$ cat config.mk
export PLATFORM = asap7
export DESIGN_NAME = id_hazard_ctrl
export DESIGN_NICKNAME = d
export VERILOG_FILES = /design/src/rtl/id_hazard_ctrl.sv
export SDC_FILE = /design/constraint.sdc
export NUM_CORES = 1
export LEC_CHECK = 0
export BUFFER_PORTS_ARGS = -buffer_cell BUFx2_ASAP7_75t_R
export CORE_MARGIN = 2
export CORE_UTILIZATION = 35
export CORNER = BC
export CTS_CLUSTER_SIZE = 28
export DETAILED_ROUTE_END_ITERATION = 10
export GPL_TIMING_DRIVEN = 0
export PLACE_DENSITY = 0.74
export SLEW_MARGIN = 20
export SYNTH_ARGS = -nofsm -noshare
export SYNTH_HDL_FRONTEND = slang
export SYNTH_SLANG_ARGS = --single-unit
$ cat constraint.sdc
# times in ps, capacitances in fF
create_clock -name clk -period 190 [get_ports clk]
set_input_delay 9.5 -clock clk [delete_from_list [all_inputs] [get_ports clk]]
set_output_delay 9.5 -clock clk [all_outputs]
set_load 1 [all_outputs]
$ cat src/rtl/id_hazard_ctrl.sv
// Hazard and stall scheduler for the IF/ID/EX front end.
// Decodes load-use hazards, data-memory wait states and MEM-stage branch
// flushes into PC / IF/ID / ID/EX enables, the ID/EX bubble and flushes.
// Optional feature macro: HAZ_PERF_CNT_EN (stall / flush performance counters).
module id_hazard_ctrl #(
    parameter int unsigned REG_W       = 5,
    parameter int unsigned MEM_TIMEOUT = 15,
    parameter int unsigned CNT_W       = 16
) (
    input  logic             clk,
    input  logic             rst,
    input  logic [REG_W-1:0] id_rs,
    input  logic [REG_W-1:0] id_rt,
    input  logic             id_uses_rt,
    input  logic             idex_memread,
    input  logic [REG_W-1:0] idex_rt,
    input  logic             mem_busy,
    input  logic             branch_taken,
    output logic             pc_write,
    output logic             ifid_write,
    output logic             ifid_flush,
    output logic             idex_write,
    output logic             idex_bubble,
    output logic             exmem_flush,
    output logic [1:0]       state,
    output logic             mem_timeout,
    output logic [CNT_W-1:0] stall_cycles,
    output logic [CNT_W-1:0] flush_count
);

    localparam int unsigned WAIT_W      = 8;
    localparam logic [WAIT_W-1:0] WAIT_MAX    = '1;
    localparam logic [WAIT_W-1:0] TIMEOUT_LIM = WAIT_W'(MEM_TIMEOUT);

    typedef enum logic [1:0] {
        ST_RUN      = 2'd0,
        ST_LU_STALL = 2'd1,
        ST_MEM_WAIT = 2'd2,
        ST_FLUSH    = 2'd3
    } state_t;

    state_t            state_q;
    state_t            state_nxt;
    logic [WAIT_W-1:0] wait_q;
    logic [WAIT_W-1:0] wait_nxt;
    logic              timeout_q;
    logic              timeout_set;
    logic              lu_hazard;
    logic              rs_match;
    logic              rt_match;

    assign state       = state_q;
    assign mem_timeout = timeout_q;

    // Load in EX whose destination feeds the instruction in ID ($zero never hazards)
    always_comb begin
        rs_match  = (idex_rt == id_rs);
        rt_match  = id_uses_rt && (idex_rt == id_rt);
        lu_hazard = idex_memread && (idex_rt != '0) && (rs_match || rt_match);
    end

    // Next state and Mealy outputs; priority rst > branch_taken > mem_busy > lu_hazard
    always_comb begin
        pc_write    = 1'b1;
        ifid_write  = 1'b1;
        ifid_flush  = 1'b0;
        idex_write  = 1'b1;
        idex_bubble = 1'b0;
        exmem_flush = 1'b0;
        state_nxt   = state_q;
        wait_nxt    = wait_q;
        timeout_set = 1'b0;

        if (rst) begin
            pc_write    = 1'b0;
            ifid_write  = 1'b0;
            ifid_flush  = 1'b1;
            idex_bubble = 1'b1;
            exmem_flush = 1'b1;
            state_nxt   = ST_RUN;
            wait_nxt    = '0;
        end else if (branch_taken) begin
            // PC loads the branch target; squash the wrong-path instructions
            ifid_flush  = 1'b1;
            idex_bubble = 1'b1;
            exmem_flush = 1'b1;
            state_nxt   = ST_FLUSH;
            wait_nxt    = '0;
        end else if (mem_busy) begin
            // Full freeze while the data memory is not ready
            pc_write   = 1'b0;
            ifid_write = 1'b0;
            idex_write = 1'b0;
            state_nxt  = ST_MEM_WAIT;
            if (state_q == ST_MEM_WAIT) begin
                if (wait_q >= TIMEOUT_LIM) begin
                    timeout_set = 1'b1;
                end
                if (wait_q != WAIT_MAX) begin
                    wait_nxt = wait_q + WAIT_W'(1);
                end
            end else begin
                wait_nxt = WAIT_W'(1);
            end
        end else begin
            wait_nxt  = '0;
            state_nxt = ST_RUN;
            // LU_STALL and FLUSH hold a bubble / flushed slot in ID/EX, so only
            // RUN and the cycle leaving MEM_WAIT can see a real load-use hazard
            if (((state_q == ST_RUN) || (state_q == ST_MEM_WAIT)) && lu_hazard) begin
                pc_write    = 1'b0;
                ifid_write  = 1'b0;
                idex_bubble = 1'b1;
                state_nxt   = ST_LU_STALL;
            end
        end
    end

    // State register, memory wait counter and sticky timeout flag
    always_ff @(posedge clk or posedge rst) begin
        if (rst) begin
            state_q   <= ST_RUN;
            wait_q    <= '0;
            timeout_q <= 1'b0;
        end else begin
            state_q <= state_nxt;
            wait_q  <= wait_nxt;
            if (timeout_set) begin
                timeout_q <= 1'b1;
            end
        end
    end

`ifdef HAZ_PERF_CNT_EN
    logic [CNT_W-1:0] stall_q;
    logic [CNT_W-1:0] flush_q;

    assign stall_cycles = stall_q;
    assign flush_count  = flush_q;

    // Saturating counts of stalled cycles and applied branch flushes
    always_ff @(posedge clk or posedge rst) begin
        if (rst) begin
            stall_q <= '0;
            flush_q <= '0;
        end else begin
            if (!pc_write && (stall_q != '1)) begin
                stall_q <= stall_q + CNT_W'(1);
            end
            if (exmem_flush && (flush_q != '1)) begin
                flush_q <= flush_q + CNT_W'(1);
            end
        end
    end
`else
    assign stall_cycles = '0;
    assign flush_count  = '0;
`endif

endmodule

==> Yosys cells after proc, flatten, opt, wreduce, memory -nomap -nowiden <==
Cells that the tools add are included.
{ "word_totals": {"ff_bits": 11, "in_bits": 21} }
{ "classes": {"add_sub_neg": 1, "magnitude_cmp": 1, "eq_ne": 5, "n_mux": 27, "reduce_logical": 8} }
{ "op_table": {"columns": ["cell", "n"], "rows": [
  ["$mux 8", 5],
  ["$mux 1", 19],
  ["$eq 5x5->1", 2],
  ["$add 8x1->8 const B", 1],
  ["$ge 8x4->1 const B", 1],
  ["$ne 8x8->1 const B", 1],
  ["$mux 2", 3],
  ["$ne 5x4->1 const B", 1],
  ["$reduce_bool 5->1", 1],
  ["$logic_and 1x1->1", 4],
  ["$eq 2x2->1 const B", 1],
  ["$logic_not 2->1", 1],
  ["$logic_or 1x1->1", 2]
]} }

==> Logic depth before layout (Yosys ltp) <==
Gate-level depths: netlist (run 1).
{ "logic_depth": {"word_depth": 9, "ltp_mapped": 5, "depth_no_buf": 5} }

==> Worst setup path after synthesis (run 1) <==
OpenSTA, ideal clock, no wires.
{ "synth_path": {"path_type": "register -> register", "from": "register wait_q[0]", "to": "register wait_q[0]", "setup_time_ps": 14.6, "arrival_ps": 161.7, "setup_slack_ps": 13.7, "stages_incl_launch_ff": 5, "n_path_buf": 0, "synth_period_minus_slack_ps": 176.3, "cell_sequence": "DFFASRHQNx1 > OR4x2 > OR5x1 > NOR2x1 > OR2x2"} }
{ "synth_via": {"elab_chain_len": 6} }
{ "synth_rtl": {"columns": ["element", "line_no", "source"], "rows": [
  ["start: declaration", "44", "logic [WAIT_W-1:0] wait_q;"],
  ["start signal: assignment", "127", "wait_q <= wait_nxt;"],
  ["$add 8x1->8", "100", "wait_nxt = wait_q + WAIT_W'(1);"],
  ["$mux 8", "99", "if (wait_q != WAIT_MAX) begin"],
  ["$mux 8", "95", "if (state_q == ST_MEM_WAIT) begin"],
  ["$mux 8", "89", "end else if (mem_busy) begin"],
  ["$mux 8", "82", "end else if (branch_taken) begin"],
  ["$mux 8", "74", "if (rst) begin"]
]} }
Several ways; a longest one is shown, not always the timed one. The select of a mux whose other input is x is not followed.
A chain may end at the register's enable or synchronous reset.

==> Worst setup path in the final report (run 1) <==
Ends and elaborated chain as after synthesis.

==> flow_summary.json, run 1 <==
{
  "cp.required_ps": 208,
  "switching_share_pct": 33.0,
  "nFillCells": 220,
  "synth_seq_cells": 11,
  "root_buffer": "BUFx2",
  "seqPwrFrac_pct": 30.6,
  "remaining_drc_errors": 0,
  "vdd_drop_max_mv": 2.78,
  "dr_wl_m4_um": 79,
  "antenna_violating_nets_post_route": 0,
  "power.internal_uw": 122,
  "syn_inst": 109,
  "critical_path_class": "reg -> reg",
  "cp_cell_sequence": "OR4x2 > OR5x1 > NOR2x1 > OR2x2",
  "clock_skew_ps": 1.68,
  "syn_area_um2": 13.6,
  "drt_iter0_drc": 10,
  "final.setup.tns_ps": 0,
  "rsz0062_at_grt": "no",
  "cpPeakStageDelay_ps": 56,
  "m3_wirelength_um": 114,
  "cpMaxStageDelayCell": "DFFASRHQNx1",
  "diodes": 0,
  "htree_levels": 1,
  "grt_usage_pct": 3.87,
  "min_period_over_period_pct": 97.3,
  "hp-class": "in -> reg",
  "num_rows": 22,
  "via_count": 1046,
  "fin_crit_ps": 185,
  "dpl.hpwl_um": 293,
  "critPathTopFamily": "simple AND/OR/NAND/NOR gates",
  "drtPass1Iterations": 2,
  "dp_cells": 222,
  "cp-end-kind": "flip-flop",
  "p_leak_uw": 0.0105,
  "coreArea_um2": 36.6,
  "path_max_fanout": 6,
  "drive_gt1_share_pct": 54.9,
  "dieArea_um2": 105,
  "avgSynthCellArea_um2": 0.125,
  "cts_sinks": 11,
  "numCtsBuffers": 3,
  "vias_per_cell": 4.59,
  "async_reset_ff_share_pct": 100,
  "max_freq_mhz": 5410,
  "seq_area_frac_synth_pct": 30.7,
  "pin_count": 62,
  "grt_pass1_wl_um": 494,
  "worst-path-buf-inv": 0,
  "grt_max_degree": 14,
  "worstSetupStartpointType": "flip-flop",
  "synth_cell_types": 30,
  "clk_latency_ps": 30,
  "die_y_um": 10.2,
  "die_x_um": 10.2,
  "grt.overflow.total": 0,
  "p_clk_share_pct": 31.3,
  "max_cap_violations": 0,
  "relSlewSlack_pct": 76.4,
  "wl_m2_um": 101,
  "synthFlopType": "DFFASRHQNx1",
  "layout.nets": 206,
  "synthToLayoutAreaGrowth_pct": 40.8,
  "cts_tree": "done",
  "drt-total-wl_um": 318,
  "clk_pin_slew_ps": 15,
  "detail_route.wl_per_cell_um": 1.39,
  "finalNonFillerCells": 228,
  "place_congestion": 0.533,
  "ctsResizeCount": 0,
  "grt_pass1_vias": 1002,
  "setup_viol": 0,
  "hold_viol": 0,
  "cts.path.max_buffers": 2,
  "drv_slew": 0,
  "critPathArrivalTime_ps": 203,
  "numPortBuffers": 28,
  "p_per_area_nw_per_um2": 9530,
  "status": "finished, final reports clean",
  "cts_setup_buffers": 0,
  "combPwrFrac_pct": 38.1,
  "start_util_pct": 37.2,
  "max_slew.worst_pin.slew_ps": 75.6,
  "switching_power_uw": 60.2,
  "synth_warnings": 1
}
-- layer usage --
layer	up-vias	GRT usage (%)	part of all wire, %
M2	501	6.38	32
M4	23	5.92	25
M5	0	1.27	7.2
M3	87	5.98	36
M7	-	0	0
M1	435	-	-
M6	0	0	0
-- stage by stage --
stage | utilization (%) | setup slack, ps | hold slack [ps] | instance area [um2] | power, uW
after global routing | 52.4 | 1.81 | 1.03 | 19.2 | 191
after global placement | 51.2 | 5.36 | 28.5 | 18.7 | 125
after floorplan | - | 13.7 | 10.8 | 15.4 | 107
after CTS | 52.4 | 4.76 | 1.37 | 19.2 | 183
final | 52.4 | 5.18 | 1.92 | 19.2 | 183
after detailed placement | 51.2 | 5.91 | 28.6 | 18.7 | 125
-- layout by cell type, fill, tap and decap left out, types with 3 or more instances in the layout --
master | Yosys | layout
XNOR2x2 | 10 | 10
OAI21x1 | 3 | 3
INVx1 | 7 | 7
AO21x2 | 5 | 5
TIEHIx1 | 1 | 11
AND3x1 | 3 | 3
NOR2x1 | 3 | 3
TIELOx1 | 1 | 32
DFFASRHQNx1 | 11 | 11
BUFx2 | 35 | 69
XOR2x2 | 4 | 4
AND2x2 | 4 | 4
-- registers in the layout (all words and copies together) (netlist names) --
name and count:
wait_q 8, state 2, mem_timeout 1
-- synthesized netlist by cell type (2+ instances only) --
cell          n  area share [%]
AND5x1        2             1.7
OR2x2         2             1.3
AND2x2        4             2.6
OR4x1         2             1.5
DFFASRHQNx1  11              31
BUFx2        35              19
NOR2x1        3             1.9
XNOR2x2      10              12
AND3x1        3             1.9
OAI21x1       3             2.6
AO21x2        5             3.8
OR5x1         2             1.7
XOR2x2        4             4.7
INVx1         7             2.3
-- final timing paths --
path / startpoint / to / depth (start not counted) / slack [ps]
worst min register to register: mem_timeout$_DFFE_PP0P_ / mem_timeout$_DFFE_PP0P_ / 1 / 37
worst max-delay path: wait_q[0]$_DFFE_PP0P_ / wait_q[0]$_DFFE_PP0P_ / 4 / 5
min in group asynchronous: rst / state[1]$_DFF_PP0_ / 3 / 10
max in group asynchronous: rst / wait_q[0]$_DFFE_PP0P_ / 3 / 161
worst min-delay path: mem_busy / state[1]$_DFF_PP0_ / 2 / 2
worst max register to register: wait_q[0]$_DFFE_PP0P_ / wait_q[0]$_DFFE_PP0P_ / 4 / 5
-- kinds of logic (layout without fill, tap and decap cells) --
kind of cell / Yosys count / count (layout) / share of synthesized area [%]
AOI/OAI and AO/OA: 14 / 14 / 12.6
xor gates and xnor gates: 14 / 14 / 16.5
buffers and inverters: 43 / 77 / 21.4
DFF: 11 / 11 / 30.7
other: 2 / 43 / 0.643
and+or+nand+nor: 25 / 25 / 18.1
-- cell type report --
cell class / count / area (um2) / area share, %
Tap cell: 44 / 1.28 / 6.70
Inverter: 8 / 0.365 / 1.90
Buffer: 35 / 2.55 / 13.3
Sequential cell: 11 / 4.17 / 21.8
Tie cell: 43 / 1.88 / 9.82
Timing Repair Buffer: 30 / 2.19 / 11.4
Clock buffer: 4 / 0.292 / 1.52
Multi-Input combinational cell: 53 / 6.43 / 33.6
-- repair_timing --
| item | 4_1_cts | 5_1_grt |
|---|---|---|
| endpoints found under the setup margin | 0 | 0 |
| hold buffers | 2 | 0 |
| hold endpoints to repair | 13 | 0 |
-- power by group through the flow --
stage / clock network, uW / logic [uW] / registers (uW)
2_1_floorplan: 0 / 49.6 / 57.1
3_3_place_gp: 0 / 67.4 / 57.4
3_5_place_dp: 0 / 67.6 / 57.4
4_1_cts: 58.2 / 68.5 / 55.9
5_1_grt: 60.5 / 74.2 / 56.0
6_report: 57.1 / 69.6 / 55.9
(Power assumes the default switching activity.)
==> run 2, diff against run 1 <==
--- a/config.mk
+++ b/config.mk
@@ -6,12 +6,12 @@
 export NUM_CORES = 1
 export LEC_CHECK = 0
 export BUFFER_PORTS_ARGS = -buffer_cell BUFx2_ASAP7_75t_R
-export CORE_MARGIN = 2
 export CORE_UTILIZATION = 35
 export CORNER = BC
 export CTS_CLUSTER_SIZE = 28
 export DETAILED_ROUTE_END_ITERATION = 10
 export GPL_TIMING_DRIVEN = 0
+export MAX_ROUTING_LAYER = M5
 export PLACE_DENSITY = 0.74
 export SLEW_MARGIN = 20
 export SYNTH_ARGS = -nofsm -noshare
==> run 2 against run 1 <==
Against the previous run:
- final cell count up 1.3%
- die area down 35%
- first-iteration DRC count fell by 60%
- critical endpoint unchanged
==> flow_summary.json, run 2 (same netlist as run 1, synthesis figures left out) <==
{
  "grt.overflow.total": 0,
  "grt_usage_pct": 6.65,
  "switching_power_uw": 59.2,
  "largest_register_ff_count": 8,
  "combPwrFrac_pct": 38.8,
  "dieArea_um2": 67.8,
  "drive_gt1_share_pct": 55.6,
  "final_cell_mix": "BUFx2 (69), TIELOx1 (32), DFFASRHQNx1 (11), TIEHIx1 (11), XNOR2x2 (10)",
  "min_period_over_period_pct": 95.4,
  "p_leak_uw": 0.0109,
  "setup_viol": 0,
  "diodes": 0,
  "cts_tree": "done",
  "nFillCells": 209,
  "regMostFlops": "wait_q",
  "die_x_um": 8.23,
  "antenna_violating_nets_post_route": 0,
  "worstSetupStartpointType": "flip-flop",
  "start_util_pct": 37.2,
  "p_clk_share_pct": 30.7,
  "grt_pass1_wl_um": 436,
  "holdWs_ps": 2.34,
  "critPathCapture": "wait_q[0]$_DFFE_PP0P_",
  "drt_iter0_drc": 4,
  "multi_input_area_um2": 6.43,
  "max_freq_mhz": 5510,
  "reg2reg_depth": 4,
  "finalNonFillerCells": 231,
  "max_cap_violations": 0,
  "hold_viol": 0,
  "timing.rr.start": "wait_q[1]$_DFFE_PP0P_",
  "rsz0062_at_grt": "no",
  "critical_path_class": "reg -> reg",
  "dp_cells": 222,
  "rr_endpoint": "wait_q[0]$_DFFE_PP0P_",
  "relSlewSlack_pct": 76.1,
  "cp.required_ps": 207,
  "p_per_area_nw_per_um2": 9410,
  "synthToLayoutAreaGrowth_pct": 42.8,
  "crit_start": "wait_q[1]$_DFFE_PP0P_",
  "drv_slew": 0,
  "final.setup.tns_ps": 0,
  "power.internal_uw": 124,
  "cp_cell_sequence": "OR4x2 > OR5x1 > NOR2x1 > OR2x2",
  "rrSetupSlack_ps": 9,
  "cpMaxStageDelayCell": "DFFASRHQNx1",
  "via_count": 1033,
  "vdd_drop_max_mv": 2.91,
  "grt_max_degree": 14,
  "grt_pass1_vias": 1062,
  "die_y_um": 8.23,
  "register_area_um2": 4.17,
  "path_max_fanout": 6,
  "status": "finished, final reports clean",
  "drt-total-wl_um": 270,
  "worst-path-buf-inv": 0,
  "drtPass1Iterations": 4,
  "htree_levels": 1,
  "layout.nets": 209,
  "seqPwrFrac_pct": 30.5,
  "switching_share_pct": 32.4,
  "dpl.hpwl_um": 234,
  "critPathTopFamily": "simple AND/OR/NAND/NOR gates",
  "coreArea_um2": 36.6,
  "num_rows": 22,
  "numPortBuffers": 28,
  "max_slew.worst_pin.slew_ps": 76.5,
  "cts_sinks": 11,
  "cpPeakStageDelay_ps": 53,
  "cp-end-kind": "flip-flop",
  "layout_commonest_cell": "BUFx2",
  "vias_per_cell": 4.47,
  "cts.path.max_buffers": 2,
  "clock_skew_ps": 2.07,
  "hp-class": "in -> reg",
  "p_total_uw": 183,
  "final_core_util_pct": 53.1,
  "cp.depth": 4,
  "fin_crit_ps": 181,
  "critPathArrivalTime_ps": 199,
  "numCtsBuffers": 3,
  "remaining_drc_errors": 0,
  "place_congestion": 0.586,
  "root_buffer": "BUFx2",
  "pin_count": 62,
  "ctsResizeCount": 0,
  "clk_latency_ps": 29,
  "clk_pin_slew_ps": 15,
  "detail_route.wl_per_cell_um": 1.17
}
-- run 2: changes by cell type in the layout (fill, tap and decap cells not counted), sizes merged --
| cell | before | now |
|---|---|---|
| BUF | 69 | 72 |
-- run 2: area by class of cell --
class | count | share of cell area (%)
multi-input cells | 53 | 33.1
flip-flops and latches | 11 | 21.5
plain buffers | 35 | 13.1
repair buffers | 33 | 12.6
tie cells | 43 | 9.68
well taps | 44 | 6.61
inverters | 8 | 1.88
clock buffers | 4 | 1.50
-- run 2: worst min path at each step --
stage | startpoint | to | slack, ps | depth (start not counted)
after floorplan | rst | mem_timeout$_DFFE_PP0P_ | 11 | 1
after global placement | branch_taken | state[0]$_DFF_PP0_ | 28 | 2
after detailed placement | branch_taken | state[0]$_DFF_PP0_ | 29 | 2
after CTS | mem_busy | state[1]$_DFF_PP0_ | 2 | 2
after global routing | mem_busy | state[1]$_DFF_PP0_ | 1 | 2
final | mem_busy | state[1]$_DFF_PP0_ | 2 | 2
-- run 2: repair_timing --
item / in CTS / in global routing
endpoints found under the hold margin: 3 / 0
hold buffers: 2 / 0
setup buffers: 0 / 3
endpoints found under the setup margin: 0 / 1
-- run 2: power groups by stage --
stage                     registers (uW)  logic [uW]  clock network (uW)
after floorplan                     57.1        49.6                   0
after global placement              57.4        67.2                   0
after detailed placement            57.4        67.5                   0
after CTS                           56.0        68.5                57.2
after global routing                55.8        74.8                59.8
final                               55.8        70.8                56.1
-- run 2: per-layer routing --
layer | wire length, um | GRT usage, % | up-vias
M4 | 28 | 3.26 | 31
M3 | 125 | 10.0 | 73
M7 | 0 | - | -
M1 | - | - | 441
M2 | 103 | 10.2 | 488
M5 | 13 | 1.48 | 0
M6 | 0 | - | 0
-- run 2: metrics by stage --
step / instance area, um2 / setup WS, ps
global placement: 18.7 / 5.48
finish: 19.4 / 8.66
floorplan: 15.4 / 13.7
CTS: 19.2 / 3.93
global route: 19.4 / 4.38
detailed placement: 18.7 / 5.46
==> run 3, diff against run 2 <==
--- a/config.mk
+++ b/config.mk
@@ -12,7 +12,7 @@
 export DETAILED_ROUTE_END_ITERATION = 10
 export GPL_TIMING_DRIVEN = 0
 export MAX_ROUTING_LAYER = M5
-export PLACE_DENSITY = 0.74
+export PLACE_DENSITY = 0.73
 export SLEW_MARGIN = 20
 export SYNTH_ARGS = -nofsm -noshare
 export SYNTH_HDL_FRONTEND = slang
==> run 3 against run 2 <==
Against the previous run:
- register-to-register slack about the same
- final cell count down 0.43%
- utilization down 0.24 points
==> flow_summary.json, run 3 (same netlist as run 1, synthesis figures left out) <==
{
  "worstHoldStart": "mem_busy",
  "place_congestion": 0.592,
  "p_total_uw": 183,
  "finalNonFillerCells": 230,
  "postLayoutCellArea_um2": 19.3,
  "largest_register_ff_count": 8,
  "dr_wl_m4_um": 31,
  "seqPwrFrac_pct": 30.5,
  "cpPeakStageDelay_ps": 53,
  "start_util_pct": 37.2,
  "vdd_drop_max_mv": 3.08,
  "nFillCells": 193,
  "relSlewSlack_pct": 76.6,
  "setup_viol": 0,
  "final.setup.tns_ps": 0,
  "register_area_um2": 4.17,
  "cp.required_ps": 208,
  "min_period_over_period_pct": 95.4,
  "rr_endpoint": "wait_q[0]$_DFFE_PP0P_",
  "m3_wirelength_um": 106,
  "layout.nets": 208,
  "die_x_um": 8.23,
  "top_layer_used": "M5",
  "p_per_area_nw_per_um2": 9440,
  "numPortBuffers": 28,
  "htree_levels": 1,
  "power.internal_uw": 123,
  "holdPathEnd": "state[1]$_DFF_PP0_",
  "status": "finished, final reports clean",
  "drv_slew": 0,
  "worstSetupStartpointType": "flip-flop",
  "cp_cell_sequence": "OR4x2 > OR5x1 > NOR2x1 > OR2x2",
  "via_count": 1023,
  "path_max_fanout": 6,
  "max_cap_violations": 0,
  "timing.rr.start": "wait_q[1]$_DFFE_PP0P_",
  "antenna_violating_nets_post_route": 0,
  "coreArea_um2": 36.6,
  "drtPass1Iterations": 2,
  "drt_iter0_drc": 10,
  "die_y_um": 8.23,
  "numCtsBuffers": 3,
  "switching_share_pct": 32.5,
  "grt_max_degree": 14,
  "dieArea_um2": 67.8,
  "root_buffer": "BUFx2",
  "grt_usage_pct": 6.46,
  "vias_per_cell": 4.45,
  "remaining_drc_errors": 0,
  "diodes": 0,
  "hold_viol": 0,
  "final_cell_mix": "BUFx2 (69), TIELOx1 (32), DFFASRHQNx1 (11), TIEHIx1 (11), XNOR2x2 (10)",
  "crit_start": "wait_q[1]$_DFFE_PP0P_",
  "num_rows": 22,
  "hold_depth": 2,
  "combPwrFrac_pct": 38.3,
  "grt.overflow.total": 0,
  "multi_input_area_um2": 6.43,
  "pin_count": 62,
  "grt_pass1_vias": 1068,
  "rrSetupSlack_ps": 9,
  "dpl.hpwl_um": 228,
  "wl_m2_um": 97,
  "critPathArrivalTime_ps": 199,
  "p_clk_share_pct": 31.1,
  "clock_skew_ps": 1.57,
  "clk_pin_slew_ps": 15,
  "layout_commonest_cell": "BUFx2",
  "placed_cell_area_um2": 18.7,
  "hp-class": "in -> reg",
  "cp-end-kind": "flip-flop",
  "reg2reg_depth": 4,
  "cts_sinks": 11,
  "grt_pass1_wl_um": 427,
  "p_leak_uw": 0.0108,
  "detail_route.wl_per_cell_um": 1.09,
  "dp_cells": 222,
  "cts_tree": "done",
  "cts.path.max_buffers": 2,
  "rsz0062_at_grt": "no",
  "fin_crit_ps": 181,
  "clk_latency_ps": 29,
  "regMostFlops": "wait_q",
  "max_freq_mhz": 5520,
  "synthToLayoutAreaGrowth_pct": 42.1,
  "drive_gt1_share_pct": 55.4,
  "critical_path_class": "reg -> reg",
  "switching_power_uw": 59.4,
  "final_core_util_pct": 52.9,
  "drt-total-wl_um": 251,
  "cpMaxStageDelayCell": "DFFASRHQNx1",
  "max_slew.worst_pin.slew_ps": 74.7
}
-- run 3: cell count changes in the layout (fill, tap and decap cells not counted), sizes merged --
cell and change:
BUF -1
-- run 3: layer usage --
| metal | vias to the layer above | GRT usage [%] |
|---|---|---|
| M4 | 25 | 3.44 |
| M5 | 0 | 1.61 |
| M2 | 484 | 10.7 |
| M7 | - | - |
| M1 | 439 | - |
| M6 | 0 | - |
| M3 | 75 | 8.72 |
-- run 3: stage by stage --
stage | setup slack (ps) | hold slack [ps]
4_1_cts | 4.16 | 1.69
2_1_floorplan | 13.7 | 10.8
3_5_place_dp | 5.46 | 28.4
3_3_place_gp | 5.05 | 28.6
5_1_grt | 3.46 | 1.65
6_report | 8.71 | 2.50
-- run 3: repair_timing --
action,CTS,global route
gates resized for setup,0,0
hold endpoints to repair,13,0
setup endpoints to repair,0,1
hold buffers,2,0
setup buffers,0,2
-- run 3: worst max-delay path, delay by kind of cell, from the launching register on --
kind / cells / cell delay, ps
DFF: 1 / 53
and+or+nand+nor: 4 / 115
-- run 3: area by class of cell --
type,count,area share (%)
multi-input cells,53,33.3
flip-flops and latches,11,21.6
plain buffers,35,13.2
repair buffers,32,12.2
tie cells,43,9.73
well taps,44,6.64
inverters,8,1.89
clock buffers,4,1.51
-- run 3: power groups by stage --
stage	sequential [uW]	combinational [uW]	clock [uW]
floorplan	57.1	49.6	0
global placement	57.4	67.1	0
detailed placement	57.4	67.2	0
CTS	56.0	68.2	57.7
global route	55.7	74.1	60.1
finish	55.7	70.0	56.8
-- run 3: worst max path at each step --
stage / cells after the start / endpoint / slack, ps
after CTS: 4 / wait_q[0]$_DFFE_PP0P_ / 4
final: 4 / wait_q[0]$_DFFE_PP0P_ / 9
after detailed placement: 4 / wait_q[0]$_DFFE_PP0P_ / 5
after floorplan: 4 / wait_q[0]$_DFFE_PP0P_ / 14
after global placement: 4 / wait_q[0]$_DFFE_PP0P_ / 5
after global routing: 4 / wait_q[0]$_DFFE_PP0P_ / 3
